This design was run with modified .lib files in place of the original ASAP7 PDK's. Gate delays, capacitances and power were changed (see the excerpt below), so these are not the results of the original ASAP7. The PDK's .lef, .gds and wire RC files are unchanged.

==> src/rtl/traffic_pkg.sv <==
// Shared lamp-interface definitions for the traffic light controller and its monitor.
// Lamp codes, phase encoding and monitor state encoding.
package traffic_pkg;

    localparam logic [2:0] LAMP_RED = 3'b001;
    localparam logic [2:0] LAMP_GRN = 3'b010;
    localparam logic [2:0] LAMP_YEL = 3'b100;

    typedef enum logic [1:0] {
        S0 = 2'd0,  // A green,  B red
        S1 = 2'd1,  // A yellow, B red
        S2 = 2'd2,  // A red,    B green
        S3 = 2'd3   // A red,    B yellow
    } phase_e;

    typedef enum logic [1:0] {
        SYNC  = 2'd0,
        TRACK = 2'd1,
        FAULT = 2'd2
    } mon_state_e;

    function automatic phase_e next_phase(input phase_e p);
        return phase_e'(p + 2'd1);
    endfunction

    function automatic logic is_green_phase(input phase_e p);
        return ~p[0];
    endfunction

endpackage

==> src/rtl/lamp_decode.sv <==
// Combinational decode of the A/B lamp buses into a traffic phase.
// Any pair other than the four legal codes (including non-one-hot values) is illegal.
module lamp_decode
    import traffic_pkg::*;
(
    input  logic [2:0] a_i,
    input  logic [2:0] b_i,
    output logic       legal_o,
    output phase_e     phase_o
);

    always_comb begin
        legal_o = 1'b1;
        phase_o = S0;
        unique case ({a_i, b_i})
            {LAMP_GRN, LAMP_RED}: phase_o = S0;
            {LAMP_YEL, LAMP_RED}: phase_o = S1;
            {LAMP_RED, LAMP_GRN}: phase_o = S2;
            {LAMP_RED, LAMP_YEL}: phase_o = S3;
            default:              legal_o = 1'b0;
        endcase
    end

endmodule

==> src/rtl/traffic_light_monitor.sv <==
// Observes the lamp buses, tracks phase sequence and dwell, and raises sticky
// error flags plus a saturating error-event counter.
module traffic_light_monitor
    import traffic_pkg::*;
#(
    parameter int GREEN_MIN  = 2,
    parameter int GREEN_MAX  = 4,
    parameter int YELLOW_MIN = 1,
    parameter int YELLOW_MAX = 2,
    parameter int CNT_W      = 8
) (
    input  logic             oclk,
    input  logic             rst,
    input  logic [2:0]       A,
    input  logic [2:0]       B,
    input  logic             clr,
    output logic [1:0]       phase,
    output logic             phase_valid,
    output logic [CNT_W-1:0] dwell,
    output logic [CNT_W-1:0] last_dwell,
    output logic             err_seq,
    output logic             err_short,
    output logic             err_long,
    output logic             err_illegal,
    output logic [CNT_W-1:0] err_count
);

    localparam logic [CNT_W-1:0] ONE = CNT_W'(1);

    function automatic logic [CNT_W-1:0] dwell_min(input phase_e p);
        return is_green_phase(p) ? CNT_W'(GREEN_MIN) : CNT_W'(YELLOW_MIN);
    endfunction

    function automatic logic [CNT_W-1:0] dwell_over(input phase_e p);
        return is_green_phase(p) ? CNT_W'(GREEN_MAX + 1) : CNT_W'(YELLOW_MAX + 1);
    endfunction

    function automatic logic [CNT_W-1:0] sat_inc(input logic [CNT_W-1:0] v);
        return (v == '1) ? v : v + ONE;
    endfunction

    logic       dec_legal;
    phase_e     dec_phase;

    lamp_decode u_lamp_decode (
        .a_i     (A),
        .b_i     (B),
        .legal_o (dec_legal),
        .phase_o (dec_phase)
    );

    mon_state_e       state_q, state_d;
    phase_e           phase_q, phase_d;
    logic [CNT_W-1:0] dwell_q, dwell_d;
    logic [CNT_W-1:0] last_dwell_q, last_dwell_d;
    logic             first_seg_q, first_seg_d;
    logic             err_seq_q, err_seq_d;
    logic             err_short_q, err_short_d;
    logic             err_long_q, err_long_d;
    logic             err_ill_q, err_ill_d;
    logic [CNT_W-1:0] err_count_q, err_count_d;

    logic             ev_seq, ev_short, ev_long, ev_ill;
    logic [CNT_W-1:0] dwell_inc;

    assign dwell_inc = sat_inc(dwell_q);

    always_comb begin
        state_d      = state_q;
        phase_d      = phase_q;
        dwell_d      = dwell_q;
        last_dwell_d = last_dwell_q;
        first_seg_d  = first_seg_q;
        ev_seq       = 1'b0;
        ev_short     = 1'b0;
        ev_long      = 1'b0;
        ev_ill       = 1'b0;

        unique case (state_q)
            SYNC: begin
                if (dec_legal) begin
                    phase_d     = dec_phase;
                    dwell_d     = ONE;
                    first_seg_d = 1'b1;
                    state_d     = TRACK;
                end else begin
                    ev_ill = 1'b1;
                end
            end
            TRACK: begin
                if (!dec_legal) begin
                    ev_ill  = 1'b1;
                    state_d = FAULT;
                end else if (dec_phase == phase_q) begin
                    dwell_d = dwell_inc;
                    // Fires only on the crossing tick, so a saturated dwell never re-fires.
                    ev_long = (dwell_inc != dwell_q) && (dwell_inc == dwell_over(phase_q));
                end else begin
                    last_dwell_d = dwell_q;
                    ev_seq       = (dec_phase != next_phase(phase_q));
                    // The segment seen on entry from SYNC is partial, so its length is meaningless.
                    ev_short     = !first_seg_q && (dwell_q < dwell_min(phase_q));
                    phase_d      = dec_phase;
                    dwell_d      = ONE;
                    first_seg_d  = 1'b0;
                end
            end
            FAULT: begin
                if (clr) begin
                    state_d = SYNC;
                end
            end
            default: state_d = SYNC;
        endcase
    end

    always_comb begin
        err_seq_d   = err_seq_q   | ev_seq;
        err_short_d = err_short_q | ev_short;
        err_long_d  = err_long_q  | ev_long;
        err_ill_d   = err_ill_q   | ev_ill;
        err_count_d = (ev_seq || ev_short || ev_long || ev_ill) ? sat_inc(err_count_q) : err_count_q;
        if (clr) begin
            err_seq_d   = 1'b0;
            err_short_d = 1'b0;
            err_long_d  = 1'b0;
            err_ill_d   = 1'b0;
            err_count_d = '0;
        end
    end

    always_ff @(posedge oclk) begin
        if (!rst) begin
            state_q      <= SYNC;
            phase_q      <= S0;
            dwell_q      <= '0;
            last_dwell_q <= '0;
            first_seg_q  <= 1'b1;
            err_seq_q    <= 1'b0;
            err_short_q  <= 1'b0;
            err_long_q   <= 1'b0;
            err_ill_q    <= 1'b0;
            err_count_q  <= '0;
        end else begin
            state_q      <= state_d;
            phase_q      <= phase_d;
            dwell_q      <= dwell_d;
            last_dwell_q <= last_dwell_d;
            first_seg_q  <= first_seg_d;
            err_seq_q    <= err_seq_d;
            err_short_q  <= err_short_d;
            err_long_q   <= err_long_d;
            err_ill_q    <= err_ill_d;
            err_count_q  <= err_count_d;
        end
    end

    assign phase       = phase_q;
    assign phase_valid = (state_q == TRACK);
    assign dwell       = dwell_q;
    assign last_dwell  = last_dwell_q;
    assign err_seq     = err_seq_q;
    assign err_short   = err_short_q;
    assign err_long    = err_long_q;
    assign err_illegal = err_ill_q;
    assign err_count   = err_count_q;

endmodule
==> config.mk <==
export PLATFORM = asap7
export DESIGN_NAME = traffic_light_monitor
export DESIGN_NICKNAME = d
export VERILOG_FILES = /design/src/rtl/traffic_pkg.sv /design/src/rtl/lamp_decode.sv /design/src/rtl/traffic_light_monitor.sv
export SDC_FILE = /design/constraint.sdc
export NUM_CORES = 1
export LEC_CHECK = 0
export ABC_CLOCK_PERIOD_IN_PS = 365
export CORE_MARGIN = 1.2
export CORE_UTILIZATION = 27
export CORNER = WC
export DETAILED_ROUTE_END_ITERATION = 10
export DONT_BUFFER_PORTS = 1
export PLACE_DENSITY = 0.47
export SKIP_CTS_REPAIR_TIMING = 1
export SLEW_MARGIN = 20
export SYNTH_ARGS = -nofsm -noshare
export SYNTH_HDL_FRONTEND = slang
export SYNTH_HIERARCHICAL = 1
export SYNTH_MINIMUM_KEEP_SIZE = 0
export SYNTH_SLANG_ARGS = --single-unit
export WC_NLDM_LIB_FILES = /design/modified/asap7sc7p5t_AO_RVT_SS_nldm_211120.lib /design/modified/asap7sc7p5t_INVBUF_RVT_SS_nldm_220122.lib /design/modified/asap7sc7p5t_OA_RVT_SS_nldm_211120.lib /design/modified/asap7sc7p5t_SIMPLE_RVT_SS_nldm_211120.lib /design/modified/asap7sc7p5t_SEQ_RVT_SS_nldm_220123.lib
==> constraint.sdc <==
# times in ps, capacitances in fF
create_clock -name oclk -period 365 [get_ports oclk]
set_input_delay 36.5 -clock oclk [delete_from_list [all_inputs] [get_ports oclk]]
set_output_delay 36.5 -clock oclk [all_outputs]
set_load 2 [all_outputs]
==> asap7_excerpts/config.mk <==
# From asap7/config.mk (excerpt)
# A value set with ?= is a default, which the design's own settings replace.
export DONT_USE_CELLS          = *x1p*_ASAP7* *xp*_ASAP7*
export DONT_USE_CELLS          += SDF* ICG*
export MIN_ROUTING_LAYER       ?= M2
export MIN_CLK_ROUTING_LAYER   ?= M4
export MAX_ROUTING_LAYER       ?= M7
==> asap7_excerpts/tech.lef <==
# From asap7/lef/asap7_tech_1x_201209.lef (excerpt)
LAYER M2
  TYPE ROUTING ;
  DIRECTION HORIZONTAL ;
  WIDTH 0.018 ;
  PITCH 0.045 0.036 ;
END M2
LAYER M3
  TYPE ROUTING ;
  DIRECTION VERTICAL ;
  PITCH 0.036 ;
  WIDTH 0.018 ;
END M3
LAYER M4
  TYPE ROUTING ;
  DIRECTION HORIZONTAL ;
  PITCH 0.048 ;
  WIDTH 0.024 ;
END M4
LAYER M5
  TYPE ROUTING ;
  DIRECTION VERTICAL ;
  PITCH 0.048 ;
  WIDTH 0.024 ;
END M5
LAYER M6
  TYPE ROUTING ;
  DIRECTION HORIZONTAL ;
  PITCH 0.064 ;
  WIDTH 0.032 ;
END M6
LAYER M7
  TYPE ROUTING ;
  DIRECTION VERTICAL ;
  PITCH 0.064 ;
  WIDTH 0.032 ;
  TYPE ROUTING ;
  DIRECTION VERTICAL ;
END M7
# From asap7/lef/asap7sc7p5t_28_R_1x_220121a.lef (excerpt)
SITE asap7sc7p5t
  CLASS CORE ;
  SIZE 0.054 BY 0.270 ;
END asap7sc7p5t
==> asap7_excerpts/setRC.tcl <==
# From asap7/setRC.tcl (excerpt)
# kohm/um and fF/um, for estimates until the routed wires are extracted.
set_layer_rc -layer M2 -resistance 4.62311E-02 -capacitance 1.84542E-01
set_layer_rc -layer M3 -resistance 3.63251E-02 -capacitance 1.53955E-01
set_layer_rc -layer M4 -resistance 2.03083E-02 -capacitance 1.89434E-01
set_layer_rc -layer M5 -resistance 1.93005E-02 -capacitance 1.71593E-01
set_layer_rc -layer M6 -resistance 1.18619E-02 -capacitance 1.76146E-01
set_layer_rc -layer M7 -resistance 1.25311E-02 -capacitance 1.47030E-01
set_wire_rc -signal -resistance 3.23151E-02 -capacitance 1.73323E-01
set_wire_rc -clock -resistance 5.13971E-02 -capacitance 1.44549E-01
==> asap7_excerpts/modified/cells.lib <==
/* Modified .lib (not the original ASAP7 values) */
/* Excerpt of the modified library that the flow read. Cells: for some kinds of gate, the type with
   the most total area after synthesis of run 1. It also covers part of the worst setup path after
   synthesis of run 1. Some of that path's arcs have their delay table, with only the index points
   near the path's slews and loads. Of an arc's conditions, only those that set its delay on the
   path are kept. Further tables are examples, with their first few index points only. All files
   have the units and conditions of the first. Other cells, attributes and tables are omitted. */
/* /design/modified/asap7sc7p5t_AO_RVT_SS_nldm_211120.lib (modified) */
library (asap7sc7p5t_AO_RVT_SS_nldm_211120) {
  delay_model : table_lookup;
  capacitive_load_unit (1,ff);
  leakage_power_unit : "1pW";
  time_unit : "1ps";
  voltage_unit : "1V";
  input_threshold_pct_fall : 50;
  input_threshold_pct_rise : 50;
  nom_voltage : 0.63;
  output_threshold_pct_fall : 50;
  output_threshold_pct_rise : 50;
  slew_lower_threshold_pct_fall : 10;
  slew_lower_threshold_pct_rise : 10;
  slew_upper_threshold_pct_fall : 90;
  slew_upper_threshold_pct_rise : 90;
  lu_table_template (delay_template_7x7_x1) {
    variable_1 : input_net_transition;
    variable_2 : total_output_net_capacitance;
  }
  cell (AO21x1_ASAP7_75t_R) {
    area : 0.08748;
    leakage_power () {
      value : 2521;
    }
    pin (Y) {
      direction : output;
      function : "(A1 * A2) + (B)";
      max_capacitance : 46.08;
    }
    pin (A1) {
      direction : input;
      capacitance : 0.596827;
    }
    pin (A2) {
      direction : input;
      capacitance : 0.612772;
    }
    pin (B) {
      direction : input;
      capacitance : 0.613804;
    }
  }
  cell (AOI22x1_ASAP7_75t_R) {
    area : 0.1458;
    pin (Y) {
      direction : output;
      function : "(!A1 * !B1) + (!A1 * !B2) + (!A2 * !B1) + (!A2 * !B2)";
      max_capacitance : 46.08;
      timing () {
        related_pin : "A2";
        timing_sense : negative_unate;
        timing_type : combinational;
        when : "(A1 * !B1 * B2)";
        cell_rise (delay_template_7x7_x1) {
          index_1 ("10, 20, 40");
          index_2 ("2.88, 5.76, 11.52");
          values ( \
            "31.0557, 48.6102, 83.6889", \
            "33.7726, 51.5008, 86.6135", \
            "39.7926, 57.6118, 92.3838" \
          );
        }
      }
    }
    pin (A1) {
      direction : input;
      capacitance : 1.14568;
    }
    pin (A2) {
      direction : input;
      capacitance : 1.30162;
    }
    pin (B1) {
      direction : input;
      capacitance : 1.04531;
    }
    pin (B2) {
      direction : input;
      capacitance : 1.20449;
    }
  }
}
/* /design/modified/asap7sc7p5t_INVBUF_RVT_SS_nldm_220122.lib (modified) */
library (asap7sc7p5t_INVBUF_RVT_SS_nldm_211120) {
  lu_table_template (delay_template_7x7_x1) {
    variable_1 : input_net_transition;
    variable_2 : total_output_net_capacitance;
  }
  power_lut_template (power_template_7x7_x1) {
    variable_1 : input_transition_time;
    variable_2 : total_output_net_capacitance;
  }
  cell (BUFx2_ASAP7_75t_R) {
    area : 0.0729;
    leakage_power () {
      value : 1678.45;
    }
    pin (Y) {
      direction : output;
      function : "A";
      max_capacitance : 92.16;
    }
    pin (A) {
      direction : input;
      capacitance : 0.460915;
    }
  }
  cell (BUFx6f_ASAP7_75t_R) {
    area : 0.1458;
    pin (Y) {
      direction : output;
      function : "A";
      max_capacitance : 184.32;
      timing () {
        related_pin : "A";
        timing_sense : positive_unate;
        timing_type : combinational;
        cell_fall (delay_template_7x7_x1) {
          index_1 ("20, 40, 80");
          index_2 ("2.88, 5.76, 11.52");
          values ( \
            "22.1823, 24.7882, 29.1353", \
            "27.4804, 30.1041, 34.4284", \
            "35.2819, 38.1029, 42.6853" \
          );
        }
      }
    }
    pin (A) {
      direction : input;
      capacitance : 1.01851;
    }
  }
  cell (INVx1_ASAP7_75t_R) {
    area : 0.04374;
    leakage_power () {
      value : 1067.81;
    }
    pin (Y) {
      direction : output;
      function : "!A";
      max_capacitance : 46.08;
      timing () {
        related_pin : "A";
        timing_sense : negative_unate;
        timing_type : combinational;
        cell_rise (delay_template_7x7_x1) {
          index_1 ("5, 10, 20");
          index_2 ("0.72, 1.44");
          values ( \
            "7.15394, 10.5288", \
            "8.42796, 11.8261", \
            "10.9512, 14.4207" \
          );
        }
      }
      internal_power () {
        related_pin : "A";
        rise_power (power_template_7x7_x1) {
          index_1 ("5, 10, 20");
          index_2 ("0.72, 1.44");
          values ( \
            "0.142859, 0.145064", \
            "0.138775, 0.141918", \
            "0.134096, 0.136269" \
          );
        }
      }
    }
    pin (A) {
      direction : input;
      capacitance : 0.515102;
    }
  }
}
/* /design/modified/asap7sc7p5t_OA_RVT_SS_nldm_211120.lib (modified) */
library (asap7sc7p5t_OA_RVT_SS_nldm_211120) {
  lu_table_template (delay_template_7x7_x1) {
    variable_1 : input_net_transition;
    variable_2 : total_output_net_capacitance;
  }
  power_lut_template (power_template_7x7_x1) {
    variable_1 : input_transition_time;
    variable_2 : total_output_net_capacitance;
  }
  cell (OA211x2_ASAP7_75t_R) {
    area : 0.11664;
    leakage_power () {
      value : 2558.98;
    }
    pin (Y) {
      direction : output;
      function : "(A1 * B * C) + (A2 * B * C)";
      max_capacitance : 92.16;
      timing () {
        related_pin : "A1";
        timing_sense : positive_unate;
        timing_type : combinational;
        cell_rise (delay_template_7x7_x1) {
          index_1 ("5, 10, 20");
          index_2 ("1.44, 2.88, 5.76");
          values ( \
            "26.1054, 30.6073, 38.1431", \
            "27.0628, 31.5536, 39.0986", \
            "29.1061, 33.61, 41.1418" \
          );
        }
      }
      internal_power () {
        related_pin : "C";
        when : "(!A1 * A2 * B)";
        rise_power (power_template_7x7_x1) {
          index_1 ("5, 10");
          index_2 ("1.44, 2.88, 5.76");
          values ( \
            "0.128342, 0.131705, 0.136487", \
            "0.127738, 0.131111, 0.135938" \
          );
        }
      }
    }
    pin (A1) {
      direction : input;
      capacitance : 0.484194;
    }
    pin (A2) {
      direction : input;
      capacitance : 0.515101;
    }
    pin (B) {
      direction : input;
      capacitance : 0.390488;
    }
    pin (C) {
      direction : input;
      capacitance : 0.401417;
    }
  }
}
/* /design/modified/asap7sc7p5t_SIMPLE_RVT_SS_nldm_211120.lib (modified) */
library (asap7sc7p5t_SIMPLE_RVT_SS_nldm_211120) {
  lu_table_template (delay_template_7x7_x1) {
    variable_1 : input_net_transition;
    variable_2 : total_output_net_capacitance;
  }
  cell (AND3x1_ASAP7_75t_R) {
    area : 0.08748;
    leakage_power () {
      value : 2126;
    }
    pin (Y) {
      direction : output;
      function : "(A * B * C)";
      max_capacitance : 46.08;
      timing () {
        related_pin : "A";
        timing_sense : positive_unate;
        timing_type : combinational;
        cell_rise (delay_template_7x7_x1) {
          index_1 ("5, 10");
          index_2 ("0.72, 1.44");
          values ( \
            "18.4469, 21.8027", \
            "19.1432, 22.4792" \
          );
        }
      }
    }
    pin (A) {
      direction : input;
      capacitance : 0.466368;
    }
    pin (B) {
      direction : input;
      capacitance : 0.434463;
    }
    pin (C) {
      direction : input;
      capacitance : 0.433792;
    }
  }
  cell (NAND2x1_ASAP7_75t_R) {
    area : 0.08748;
    leakage_power () {
      value : 1009.7;
    }
    pin (Y) {
      direction : output;
      function : "(!A) + (!B)";
      max_capacitance : 46.08;
    }
    pin (A) {
      direction : input;
      capacitance : 0.961895;
    }
    pin (B) {
      direction : input;
      capacitance : 0.961422;
    }
  }
  cell (NAND3x2_ASAP7_75t_R) {
    area : 0.2916;
    pin (Y) {
      direction : output;
      function : "(!A) + (!B) + (!C)";
      max_capacitance : 92.16;
      timing () {
        related_pin : "A";
        timing_sense : negative_unate;
        timing_type : combinational;
        cell_fall (delay_template_7x7_x1) {
          index_1 ("40, 80, 160");
          index_2 ("5.76, 11.52, 23.04");
          values ( \
            "24.8226, 35.1005, 55.0102", \
            "32.0424, 44.8972, 65.3807", \
            "40.966, 58.3275, 85.2825" \
          );
        }
      }
    }
    pin (A) {
      direction : input;
      capacitance : 2.56593;
    }
    pin (B) {
      direction : input;
      capacitance : 2.50564;
    }
    pin (C) {
      direction : input;
      capacitance : 2.29452;
    }
  }
  cell (NOR2x1_ASAP7_75t_R) {
    area : 0.08748;
    leakage_power () {
      value : 1974.69;
    }
    pin (Y) {
      direction : output;
      function : "(!A * !B)";
      max_capacitance : 46.08;
      timing () {
        related_pin : "A";
        timing_sense : negative_unate;
        timing_type : combinational;
        cell_rise (delay_template_7x7_x1) {
          index_1 ("5, 10");
          index_2 ("0.72, 1.44, 2.88");
          values ( \
            "13.5264, 18.037, 26.9597", \
            "15.1095, 19.6536, 28.613" \
          );
        }
      }
    }
    pin (A) {
      direction : input;
      capacitance : 1.08124;
    }
    pin (B) {
      direction : input;
      capacitance : 1.099;
    }
  }
  cell (OR3x1_ASAP7_75t_R) {
    area : 0.08748;
    leakage_power () {
      value : 1369.98;
    }
    pin (Y) {
      direction : output;
      function : "(A) + (B) + (C)";
      max_capacitance : 46.08;
    }
    pin (A) {
      direction : input;
      capacitance : 0.505245;
    }
    pin (B) {
      direction : input;
      capacitance : 0.470031;
    }
    pin (C) {
      direction : input;
      capacitance : 0.47051;
    }
  }
  cell (OR4x1_ASAP7_75t_R) {
    area : 0.10206;
    pin (Y) {
      direction : output;
      function : "(A) + (B) + (C) + (D)";
      max_capacitance : 46.08;
      timing () {
        related_pin : "C";
        timing_sense : positive_unate;
        timing_type : combinational;
        cell_fall (delay_template_7x7_x1) {
          index_1 ("10, 20");
          index_2 ("0.72, 1.44, 2.88");
          values ( \
            "50.0119, 55.5684, 64.4522", \
            "51.6565, 57.2067, 66.0934" \
          );
        }
      }
      timing () {
        related_pin : "D";
        timing_sense : positive_unate;
        timing_type : combinational;
        cell_fall (delay_template_7x7_x1) {
          index_1 ("10, 20");
          index_2 ("1.44, 2.88");
          values ( \
            "56.5134, 65.3998", \
            "58.1002, 66.9838" \
          );
        }
      }
    }
    pin (A) {
      direction : input;
      capacitance : 0.509669;
    }
    pin (B) {
      direction : input;
      capacitance : 0.46909;
    }
    pin (C) {
      direction : input;
      capacitance : 0.465385;
    }
    pin (D) {
      direction : input;
      capacitance : 0.48295;
    }
  }
  cell (XNOR2x2_ASAP7_75t_R) {
    area : 0.16038;
    leakage_power () {
      value : 3115.96;
    }
    pin (Y) {
      direction : output;
      function : "(A * B) + (!A * !B)";
      max_capacitance : 92.16;
      timing () {
        related_pin : "A";
        timing_sense : positive_unate;
        timing_type : combinational;
        when : "B";
        cell_rise (delay_template_7x7_x1) {
          index_1 ("5, 10, 20");
          index_2 ("1.44, 2.88");
          values ( \
            "18.0465, 21.377", \
            "18.7954, 22.1271", \
            "20.2716, 23.5971" \
          );
        }
      }
    }
    pin (A) {
      direction : input;
      capacitance : 1.08263;
    }
    pin (B) {
      direction : input;
      capacitance : 1.03055;
    }
  }
}
/* /design/modified/asap7sc7p5t_SEQ_RVT_SS_nldm_220123.lib (modified) */
library (asap7sc7p5t_SEQ_RVT_SS_nldm_220123) {
  lu_table_template (delay_template_7x7) {
    variable_1 : input_net_transition;
    variable_2 : total_output_net_capacitance;
  }
  power_lut_template (passive_power_template_7x1) {
    variable_1 : input_transition_time;
  }
  cell (DFFHQNx1_ASAP7_75t_R) {
    area : 0.2916;
    leakage_power () {
      value : 4533.47;
    }
    pin (QN) {
      direction : output;
      function : "IQN";
      max_capacitance : 46.08;
      timing () {
        related_pin : "CLK";
        timing_sense : non_unate;
        timing_type : rising_edge;
        cell_fall (delay_template_7x7) {
          index_1 ("5, 10");
          index_2 ("0.72, 1.44");
          values ( \
            "52.3969, 58.7111", \
            "53.7747, 60.0857" \
          );
        }
      }
    }
    pin (CLK) {
      direction : input;
      capacitance : 0.553831;
      internal_power () {
        when : "(!D * !QN)";
        fall_power (passive_power_template_7x1) {
          index_1 ("5, 10, 20");
          values ( \
            "0.419711, 0.417755, 0.413945" \
          );
        }
      }
    }
    pin (D) {
      direction : input;
      capacitance : 0.65066;
    }
    ff (IQN,IQNN) {
      clocked_on : "CLK";
      next_state : "!D";
    }
  }
}
# results with the modified .lib
* Word level (Yosys, flattened, before mapping)
Index checks and enable logic that the tools add are counted.
Storage, ports and cells: bits in registers 33, input bits 9, output and inout port bits 31, word-level logic and storage cells 86
Cells by class: $add $sub $neg 3, order comparisons 1, eq/ne operators 17, muxes and demuxes 32, bitwise operators 7, reduce and logical (&&, ||, !) cells 16
Operators with widths (count):
- two-way mux 8 bit | 4
- adder 8 x 1 -> 8 bit (second input constant) | 2
- equality test 8 bit (second input constant) | 2
- one-hot mux 8 bit (2 select lines) | 1
- two-way mux 1 bit | 15
- two-way mux 2 bit | 7
- equality test 6 x 4 -> 1 bit (second input constant) | 2
- one-hot mux 2 bit (3 select lines) | 2
- AND reduction 3 bit | 3
- equality test 8 x 3 -> 1 bit | 1
- less-than comparator 8 x 2 -> 1 bit | 1
- != test 2 bit (second input constant) | 4
- != test 8 bit | 1
- equality test 6 x 5 -> 1 bit (second input constant) | 1
- equality test 6 bit (second input constant) | 1
- OR 1 bit | 4
- one-hot mux 2 bit (2 select lines) | 1
- AND reduction 4 bit | 1
- OR reduction 2 bit | 2
- OR reduction 4 bit | 1
- logical OR 1 bit | 3
- two-way mux 3 bit | 1
- NOT 1 bit | 3
- adder 2 x 1 -> 2 bit (second input constant) | 1
- 11 further kinds | 12

* Longest topological paths before layout
Gate-level depths: netlist of run 1.
depth after elaboration 10, gate-level depth with buffers 10, mapped depth without buffers 9

* Modules after synthesis
The synthesis of run 1 kept the hierarchy.
By module, submodules not included:
- traffic_light_monitor | instances 1, cells an instance 223, area each 27.906 sq um, sequential area each 9.623 sq um
- lamp_decode | instances 1, cells an instance 16, area each 1.604 sq um, sequential area each 0.000 sq um

* Worst setup path before layout of run 1
Ideal clock, no wire load.
path type flip-flop to flip-flop, start point reg dwell_q[2], in the netlist dwell[2], end point reg err_count_q[7], in the netlist err_count[7], library setup time 22.5 ps, arrival time 370.1 ps, required time 342.5 ps, path slack -27.6 ps, cell stages (with the launch flop) 9, path buffers 2, period minus slack after synthesis 392.6 ps, cells stage by stage DFFHQNx1 -> BUFx6f -> OR4x1 -> BUFx6f -> OR4x1 -> AOI22x1 -> NAND3x2 -> AOI211x1 -> AO32x2
Between the ends: cells in the longest elaborated chain, start to end 10, elaborated cells on any way between the ends 18, those cells by class 1 x add/sub; 1 x order compare; 3 x eq/ne; 7 x mux; 6 x reduce/logical
Ends and longest elaborated chain:
- start, declared | line traffic_light_monitor.sv:54 | logic [CNT_W-1:0] dwell_q, dwell_d;
- start signal, assigned | line traffic_light_monitor.sv:147 | dwell_q <= dwell_d;
- adder 8 x 1 -> 8 bit or equality test 8 bit (tied branches) | line traffic_light_monitor.sv:39 | return (v == '1) ? v : v + ONE;
- two-way mux 8 bit | line traffic_light_monitor.sv:39
- != test 8 bit or equality test 8 x 3 -> 1 bit (tied branches) | line traffic_light_monitor.sv:97 | ev_long = (dwell_inc != dwell_q) && (dwell_inc == dwell_over(phase_q));
- logical AND 1 bit | line traffic_light_monitor.sv:97
- two-way mux 1 bit | line traffic_light_monitor.sv:94 | end else if (dec_phase == phase_q) begin
- two-way mux 1 bit | line traffic_light_monitor.sv:91 | if (!dec_legal) begin
- two-way mux 1 bit | line traffic_light_monitor.sv:79 | unique case (state_q)
- logical OR 1 bit (*) (2 in a row) | line traffic_light_monitor.sv:122 | err_count_d = (ev_seq || ev_short || ev_long || ev_ill) ? sat_inc(err_count_q) : err_count_q;
- AND reduction 2 bit (no source line) (*)
- end signal, assigned | line traffic_light_monitor.sv:154 | err_count_q <= err_count_d;
- end, declared | line traffic_light_monitor.sv:61 | logic [CNT_W-1:0] err_count_q, err_count_d;
Mark *: on every way between the ends. The rest lies on a longest branch, timed or not. A chain may end at the register's enable or synchronous reset.

* Final worst setup path of run 1
start point reg dwell_q[1], in the netlist dwell[1], end point reg err_count_q[7], in the netlist err_count[7]
Same word-level chain as after synthesis.

* The excerpt's cells in the synthesized netlist of run 1
Cells by type:
- DFFHQNx1 | count 33, area of all instances 9.623 sq um
- OA211x2 | count 17, area of all instances 1.983 sq um
- INVx1 | count 44, area of all instances 1.925 sq um
- AO21x1 | count 20, area of all instances 1.750 sq um
- AND3x1 | count 15, area of all instances 1.312 sq um
- BUFx2 | count 11, area of all instances 0.802 sq um
- NOR2x1 | count 8, area of all instances 0.700 sq um
- OR3x1 | count 8, area of all instances 0.700 sq um
- NAND2x1 | count 7, area of all instances 0.612 sq um
- BUFx6f | count 4, area of all instances 0.583 sq um
- OR4x1 | count 5, area of all instances 0.510 sq um
- XNOR2x2 | count 2, area of all instances 0.321 sq um
- NAND3x2 | count 1, area of all instances 0.292 sq um
- AOI22x1 | count 1, area of all instances 0.146 sq um
- types not in the excerpt (24) | count 63, area of all instances 8.252 sq um
- all cells | count 239, area of all instances 29.510 sq um

* Worst setup path after synthesis of run 1, arc by arc
Ideal clock, no wire load.
Launch: path type flip-flop to flip-flop, clock arrival at the launching flip-flop 0.0 ps
Arcs:
- DFFHQNx1 | pins CLK to QN, edge in and out rise to fall, input slew 0.0 ps, fanout 1, load 1.02 fF, cell delay 53.6 ps, arrival at the output 53.6 ps
- BUFx6f | pins A to Y, edge in and out fall to fall, input slew 26.2 ps, fanout 7, load 5.49 fF, cell delay 26.2 ps, arrival at the output 79.8 ps
- OR4x1 | pins C to Y, edge in and out fall to fall, input slew 12.9 ps, fanout 1, load 1.02 fF, cell delay 52.8 ps, arrival at the output 132.6 ps
- BUFx6f | pins A to Y, edge in and out fall to fall, input slew 22.5 ps, fanout 9, load 7.23 fF, cell delay 26.6 ps, arrival at the output 159.2 ps
- OR4x1 | pins D to Y, edge in and out fall to fall, input slew 15.0 ps, fanout 2, load 1.74 fF, cell delay 59.2 ps, arrival at the output 218.3 ps
- AOI22x1 | pins A2 to Y, edge in and out fall to rise, input slew 29.1 ps, fanout 4, load 3.97 fF, cell delay 43.2 ps, arrival at the output 261.6 ps
- NAND3x2 | pins A to Y, edge in and out rise to fall, input slew 68.4 ps, fanout 9, load 7.31 fF, cell delay 33.2 ps, arrival at the output 294.8 ps
- AOI211x1 | pins A1 to Y, edge in and out fall to rise, input slew 42.9 ps, fanout 2, load 1.00 fF, cell delay 28.7 ps, arrival at the output 323.5 ps
- AO32x2 | pins B1 to Y, edge in and out rise to rise, input slew 41.1 ps, fanout 1, load 0.65 fF, cell delay 46.6 ps, arrival at the output 370.1 ps
End of the path: arrival time 370.1 ps, required time 342.5 ps, path slack -27.6 ps

# results with the modified .lib
==> results of run 1 <==
cells in the mapped netlist, types with 2 or more instances:
cell type / count
AOI211x1: 3
AND3x1: 15
NOR2x1: 8
NAND2x1: 7
AO21x1: 20
OR5x1: 3
AOI21x1: 4
OA31x2: 2
OR3x1: 8
XOR2x2: 2
AO211x2: 3
OA21x2: 8
OA211x2: 17
BUFx2: 11
AND2x2: 7
OR2x2: 4
OAI21x1: 3
XNOR2x2: 2
INVx1: 44
DFFHQNx1: 33
BUFx6f: 4
OR4x1: 5
NOR3x1: 3
AND4x1: 9
logic make-up after synthesis:
family / count (synthesis)
buf+inv: 60
flops: 33
xor+xnor: 5
simple gates: 75
compound gates: 66
critical path: stages, from the launching register on:
cell and delay [ps]:
DFFHQNx1 66, OR4x1 71, OR4x1 59, AOI22x1 40, NAND3x2 29, AOI211x1 31, AO32x2 48
power by group:
part           total [mW]  internal (mW)  leakage, nW  switching, mW
combinational      0.0183        0.00914          465        0.00873
sequential         0.0800         0.0790          122       0.000790
clock              0.0683         0.0346         13.4         0.0336
worst max-delay path by stage:
stage,startpoint,end,slack [ps]
finish,dwell[1],err_count[7],3
global route,dwell[2],err_count[7],-9
CTS,dwell[3],err_count[7],1
detailed placement,dwell[3],err_count[7],6
global placement,dwell[3],err_count[7],10
floorplan,dwell[2],err_count[7],-20
metal layers:
layer | vias up | part of all wire | track usage
M3 | 112 | 0.47 | 0.09156
M2 | 1227 | 0.41 | 0.1052
M6 | 0 | 0 | 0
M4 | 29 | 0.085 | 0.01781
M7 | - | 0 | 0
M5 | 0 | 0.033 | 0.01438
M1 | 906 | - | -
final cells by class:
cell class,instances,area share
Timing Repair Buffer,48,0.1132
Multi-Input combinational cell,146,0.4698
Sequential cell,33,0.2747
Tap cell,76,0.06325
Clock buffer,7,0.02206
Clock inverter,1,0.002081
Inverter,44,0.05493
registers in the layout, summed over array words and instances, names as in the netlist:
register,flops
phase,2
err_short,1
state_q,2
err_seq,1
last_dwell,8
err_illegal,1
err_count,8
err_long,1
dwell,8
first_seg_q,1
per-stage QoR:
| stage | power, mW | instance area [um2] | utilization |
|---|---|---|---|
| 3_3_place_gp | 0.1001 | 32.12 | 0.3019 |
| 3_5_place_dp | 0.1002 | 32.12 | 0.3019 |
| 2_1_floorplan | 0.09884 | 29.51 | - |
| 6_report | 0.1666 | 35.04 | 0.3294 |
| 4_1_cts | 0.1664 | 32.97 | 0.3099 |
| 5_1_grt | 0.1713 | 35.04 | 0.3294 |
==> impl_metrics.yaml, run 1 <==
outcome:
  status: "finished clean"
timing:
  clock.fmax_mhz: 2761
  finalClockSkew_ps: 5.988
  final.min_clock_period_ps: 362.1
  rsz0062_at_grt: "yes"
  final-setup-viol-count: 0
  drv_slew: 0
  slew_headroom: 0.6551
  hold_violations: 0
  layout_setup_ws_ps: 2.859
  tns_ps: 0
  tightest_slew_ps: 110.4
  hold_slack_ps: 4.086
  finalCritPeriodShare: 0.9922
floorplanning:
  die_area_um2: 165.2
  start_util: 0.2774
  core_um2: 106.4
  die_x_um: 12.85
  die_h_um: 12.85
  row_count: 38
  pin_count: 40
place:
  pre_cts_ws_ps: 6.326
  port_buffers: 0
  dp.cells: 320
  dp_hpwl_um: 506
  gp_congestion: 0.5591
synth:
  synth_fa_ha_area_frac: 0
  synth_async_sr_flop_share: 0
  netlist.top_cell.by_area: "DFFHQNx1"
  syn_area_per_cell_um2: 0.1235
  synth_flop_cell: "DFFHQNx1"
  yosys.cell_types.count: 38
  synthCells: 239
  synth_area_leaders: "DFFHQNx1 33%, OA211x2 6.7%, INVx1 6.5%, AO21x1 5.9%, AND3x1 4.4%"
  synthesis.nets: 248
  synth_xor_area_frac: 0.02767
  yosysSeqAreaShare: 0.3261
  synth_compound_area_frac: 0.2693
  synth_comb_area_leader: "compound AO/OA/AOI/OAI gates"
  netlist.area_leader.share: 0.3261
  synth-seq-cells: 33
  yosys.area_share.simple: 0.2609
  yosysWarnings: 33
  syn_area_um2: 29.51
global_route:
  grt.total_usage: 0.04694
  grt_pass1_vias: 1930
  grt_overflow_total: 0
  grt_max_degree: 26
  grt_pass1_wl_um: 985
finish:
  multi_input_area_um2: 16.46
  final_common_cell: "INVx1"
  fin_cells: 355
  drive_gt1_frac: 0.3835
  area_delta_synth_final_pct: 18.72
  fillers: 534
  fin_nets: 287
  register_area_um2: 9.623
  layout_common_cells: "44 x INVx1, 33 x DFFHQNx1, 29 x BUFx2"
  n_antenna_cell: 0
clock_network:
  clk_pin_slew_worst_paths_ps: 47
  cts_max_level: 2
  insertion_delay_ps: 60
  cts_sinks: 33
  cts.path.max_buffers: 2
  cts-buffers-inserted: 5
  cts_root_buffer: "BUFx2"
  cts_tree: "done"
route:
  vias: 2274
  drt_iter0_markers: 45
  via_per_inst: 6.406
  ant_nets: 0
  firstDrtPassIters: 4
  wl_m3_um: 316
  wl_m4_um: 57
  drt_wl_total_um: 668
  drc: 0
  wl_m2_um: 272
  avgRoutedWirePerCell_um: 1.882
power:
  leakagePower_nw: 599.8
  power.density_nw_per_um2: 4755
  peakVddDrop_mv: 1.455
run:
  drv_cap: 0
critical_path:
  cp_max_fo: 7
  r2r_cells: 6
  crit_type: "flip-flop to flip-flop"
  r2r-end: "err_count[7]"
  crit_arrival_ps: 407
  required_ps: 409
  r2r-start: "dwell[1]"
  startpoint_type: "flip-flop"
  r2r_slack_ps: 3
  critPathCaptureType: "flip-flop"
worst_hold_path:
  hold_path.class: "input pin to flip-flop"
  min_from: "rst"
  hold_end: "err_count[0]"
  min_path_cells: 3
No activity file was read; power rests on OpenSTA's default activity.
==> run 2: changes to the inputs <==
--- a/config.mk
+++ b/config.mk
@@ -6,12 +6,12 @@
 export NUM_CORES = 1
 export LEC_CHECK = 0
 export ABC_CLOCK_PERIOD_IN_PS = 365
+export CAP_MARGIN = 25
 export CORE_MARGIN = 1.2
 export CORE_UTILIZATION = 27
 export CORNER = WC
 export DETAILED_ROUTE_END_ITERATION = 10
 export DONT_BUFFER_PORTS = 1
-export PLACE_DENSITY = 0.47
 export SKIP_CTS_REPAIR_TIMING = 1
 export SLEW_MARGIN = 20
 export SYNTH_ARGS = -nofsm -noshare
# results with the modified .lib
==> impl_metrics.yaml, run 2 (same netlist as run 1, synthesis figures left out) <==
worst_hold_path:
  min_from: "clr"
  hold_path.class: "input pin to flip-flop"
  hold_end: "err_count[3]"
  min_path_cells: 3
clock_network:
  insertion_delay_ps: 60
  clk_pin_slew_worst_paths_ps: 44
  cts_root_buffer: "BUFx2"
  cts_max_level: 2
  cts.path.max_buffers: 2
  cts_tree: "done"
  cts_sinks: 33
  cts-buffers-inserted: 5
timing:
  finalCritPeriodShare: 0.9902
  rsz0062_at_grt: "yes"
  final.min_clock_period_ps: 361.4
  tightest_slew_ps: 102.9
  tns_ps: 0
  clock.fmax_mhz: 2767
  drv_slew: 0
  hold_violations: 0
  slew_headroom: 0.6784
  finalClockSkew_ps: 7.433
  final-setup-viol-count: 0
floorplanning:
  die_x_um: 12.85
  core_um2: 106.4
  pin_count: 40
  start_util: 0.2774
  die_area_um2: 165.2
  row_count: 38
  die_h_um: 12.85
critical_path:
  crit_type: "flip-flop to flip-flop"
  crit_arrival_ps: 416
  critPathCaptureType: "flip-flop"
  cp_cell_sequence: "BUFx6f > OR5x1 > AO21x1 > XNOR2x2 > NAND3x2 > AOI211x1 > AO32x2"
  r2r_slack_ps: 4
  slowest_delay_ps: 70
  r2r-end: "err_count[7]"
  startpoint_type: "flip-flop"
  cp.buffers_inverters: 1
  r2r-start: "dwell[3]"
  required_ps: 419
  cp_max_fo: 7
  r2r_cells: 7
  slowest_stage: "DFFHQNx1"
  path_delay_family: "compound AO/OA/AOI/OAI gates"
route:
  drc: 0
  drt_wl_total_um: 633
  via_per_inst: 6.419
  ant_nets: 0
  avgRoutedWirePerCell_um: 1.829
  firstDrtPassIters: 3
  drt_iter0_markers: 52
  vias: 2221
run:
  drv_cap: 0
power:
  power_frac_clock: 0.407
  p_comb_frac: 0.111
  power.density_nw_per_um2: 4823
  peakVddDrop_mv: 2.094
  p_int_mw: 0.1226
  p_seq_frac: 0.482
  power_switching_mw: 0.04259
  leakagePower_nw: 582.0
  sw_frac_of_total: 0.2570
finish:
  final_common_cell: "INVx1"
  fin_nets: 278
  n_antenna_cell: 0
  stdcell_area_um2: 34.37
  final_util: 0.3231
  fillers: 506
  layout_common_cells: "44 x INVx1, 33 x DFFHQNx1, 26 x BUFx3"
  drive_gt1_frac: 0.3630
  area_delta_synth_final_pct: 16.45
global_route:
  grt_pass1_wl_um: 959
  grt_overflow_total: 0
  grt_max_degree: 26
  grt_pass1_vias: 2065
  grt.total_usage: 0.04451
outcome:
  status: "finished clean"
place:
  dp_hpwl_um: 479.1
  gp_congestion: 0.5767
  port_buffers: 0
  dpl-instance-area_um2: 32.15
[run 2: cell types whose count changed in the layout (fill, tap and decap cells not counted)]
| cell | before | now |
|---|---|---|
| BUFx2 | 29 | 17 |
| BUFx3 | 22 | 26 |
| BUFx6f | 2 | 1 |
[run 2: how the worst max path moves through the flow]
stage | start | to | slack, ps | depth (start not counted)
3_3_place_gp | dwell[1] | err_count[3] | 16 | 7
5_1_grt | dwell[3] | err_count[7] | -9 | 7
2_1_floorplan | dwell[2] | err_count[7] | -20 | 8
3_5_place_dp | dwell[3] | err_count[3] | 14 | 7
6_report | dwell[3] | err_count[7] | 4 | 7
4_1_cts | dwell[3] | err_count[7] | 5 | 7
[run 2: per-stage QoR]
stage               power (mW)  setup WS [ps]  hold WS (ps)  instances
CTS                     0.1655          4.635        -32.78        329
detailed placement     0.09986          13.63         39.50        321
floorplan              0.09884         -20.39         60.94        239
global route            0.1708         -8.605         5.665        346
finish                  0.1657          3.592         6.875        346
global placement       0.09973          16.20         39.27        321
[run 2: area by class of cell]
type | instances | area, um2 | area share
Inverter | 44 | 1.925 | 0.05600
Clock inverter | 1 | 0.07290 | 0.002121
Timing Repair Buffer | 39 | 3.295 | 0.09588
Sequential cell | 33 | 9.623 | 0.2800
Tap cell | 76 | 2.216 | 0.06449
Multi-Input combinational cell | 146 | 16.46 | 0.4790
Clock buffer | 7 | 0.7727 | 0.02249
[run 2: power by group through the flow]
stage,Combinational (mW),Clock [mW],Sequential [mW]
after floorplan,0.0157,0,0.0831
after global placement,0.0164,0,0.0833
after detailed placement,0.0166,0,0.0833
after CTS,0.0166,0.0690,0.0799
after global routing,0.0192,0.0716,0.0800
final,0.0184,0.0674,0.0799
[run 2: layer usage]
layer,vias to the layer above,wire length (um),track usage
M1,886,-,-
M2,1190,255,0.09863
M3,122,292,0.08605
M4,23,63,0.01974
M5,0,21,0.01290
M6,0,0,0
M7,-,0,0
[run 2: tightest hold or removal path, cell delays in order]
cell,delay (ps)
INVx1,11
AND2x2,25
AND3x1,14
==> run 3: changes to the inputs <==
--- a/config.mk
+++ b/config.mk
@@ -8,10 +8,11 @@
 export ABC_CLOCK_PERIOD_IN_PS = 365
 export CAP_MARGIN = 25
 export CORE_MARGIN = 1.2
-export CORE_UTILIZATION = 27
+export CORE_UTILIZATION = 57
 export CORNER = WC
 export DETAILED_ROUTE_END_ITERATION = 10
 export DONT_BUFFER_PORTS = 1
+export PLACE_DENSITY = 0.78
 export SKIP_CTS_REPAIR_TIMING = 1
 export SLEW_MARGIN = 20
 export SYNTH_ARGS = -nofsm -noshare
# results with the modified .lib
==> impl_metrics.yaml, run 3 (same netlist as run 1, synthesis figures left out) <==
timing:
  slew_headroom: 0.6983
  final-setup-viol-count: 0
  drv_slew: 0
  tightest_slew_ps: 96.54
  clock.fmax_mhz: 2762
  rsz0062_at_grt: "yes"
  finalCritPeriodShare: 0.9920
  hold_violations: 0
  final.min_clock_period_ps: 362.1
  finalClockSkew_ps: 5.906
route:
  drt_wl_total_um: 578
  firstDrtPassIters: 2
  vias: 2282
  ant_nets: 0
  via_per_inst: 7.199
  drc: 0
  drt_iter0_markers: 26
  avgRoutedWirePerCell_um: 1.823
worst_hold_path:
  min_from: "rst"
  min_path_cells: 2
  hold_path.class: "input pin to flip-flop"
  hold_end: "err_count[5]"
run:
  drv_cap: 0
critical_path:
  r2r_slack_ps: 3
  required_ps: 409
  r2r-start: "dwell[4]"
  r2r_cells: 7
  crit_type: "flip-flop to flip-flop"
  cp_max_fo: 6
  r2r-end: "err_count[2]"
  crit_arrival_ps: 406
  critPathCaptureType: "flip-flop"
  startpoint_type: "flip-flop"
global_route:
  grt_pass1_wl_um: 870
  grt_pass1_vias: 1925
  grt.total_usage: 0.07512
  grt_overflow_total: 0
  grt_max_degree: 26
finish:
  final_util: 0.6658
  final_common_cell: "INVx1"
  area_delta_synth_final_pct: 12.89
  multi_input_area_um2: 16.46
  stdcell_area_um2: 33.32
  n_antenna_cell: 0
  fillers: 261
  fin_nets: 273
  layout_common_cells: "44 x INVx1, 33 x DFFHQNx1, 22 x BUFx3"
  register_area_um2: 9.623
  drive_gt1_frac: 0.3509
floorplanning:
  core_um2: 50.04
  die_x_um: 9.595
  die_area_um2: 92.06
  die_h_um: 9.595
  start_util: 0.5897
  row_count: 26
  pin_count: 40
clock_network:
  cts_sinks: 33
  cts_max_level: 2
  cts.path.max_buffers: 2
  cts-buffers-inserted: 5
  cts_tree: "done"
  insertion_delay_ps: 59
  clk_pin_slew_worst_paths_ps: 45
  cts_root_buffer: "BUFx2"
place:
  dpl-instance-area_um2: 31.59
  dp_hpwl_um: 433.7
  port_buffers: 0
  gp_congestion: 0.5550
power:
  leakagePower_nw: 574.1
  power.density_nw_per_um2: 4954
  peakVddDrop_mv: 1.427
outcome:
  status: "finished clean"
## run 3: final cells by class
| class | count | area share |
|---|---|---|
| Multi-Input combinational cell | 146 | 0.4941 |
| Clock buffer | 7 | 0.02319 |
| Tap cell | 52 | 0.04551 |
| Clock inverter | 1 | 0.002188 |
| Timing Repair Buffer | 34 | 0.08840 |
| Sequential cell | 33 | 0.2888 |
| Inverter | 44 | 0.05777 |
## run 3: critical path, cell delays in order, from the launching register on
cell,delay (ps)
DFFHQNx1,84
OR2x2,48
OR4x1,64
AOI22x1,42
BUFx3,31
AND4x1,25
AO211x2,31
AND3x1,21
## run 3: worst max path at each step
| stage | from | to | slack (ps) | cells after the start |
|---|---|---|---|---|
| 2_1_floorplan | dwell[2] | err_count[7] | -20 | 8 |
| 3_3_place_gp | dwell[3] | err_count[3] | 13 | 8 |
| 4_1_cts | dwell[3] | err_count[2] | 0.4 | 8 |
| 5_1_grt | dwell[2] | err_count[2] | -6 | 8 |
| 6_report | dwell[4] | err_count[2] | 3 | 7 |
| 3_5_place_dp | dwell[3] | err_count[2] | 7 | 8 |
## run 3: power breakdown
group | internal (mW) | switching, mW
Combinational | 0.00862 | 0.00904
Clock | 0.0346 | 0.0325
Sequential | 0.0791 | 0.000611
Total | 0.122 | 0.0421
## run 3: through the flow
| step | hold WS (ps) | power [mW] | setup TNS (ps) | std cells | setup slack (ps) |
|---|---|---|---|---|---|
| floorplan | 60.94 | 0.09884 | -67.07 | 239 | -20.39 |
| global placement | 37.54 | 0.09980 | 0 | 298 | 13.24 |
| detailed placement | 37.67 | 0.09998 | 0 | 298 | 7.066 |
| CTS | -32.64 | 0.1642 | 0 | 306 | 0.4069 |
| global route | 6.193 | 0.1692 | -19.03 | 317 | -5.921 |
| finish | 11.27 | 0.1650 | 0 | 317 | 2.938 |
## run 3: routing by layer
layer	routed length, um	part of all wire	GRT usage
M7	0	0	0
M3	279	0.48	0.1517
M6	0	0	0
M5	25	0.043	0.02219
M2	201	0.35	0.1537
M4	72	0.12	0.03810
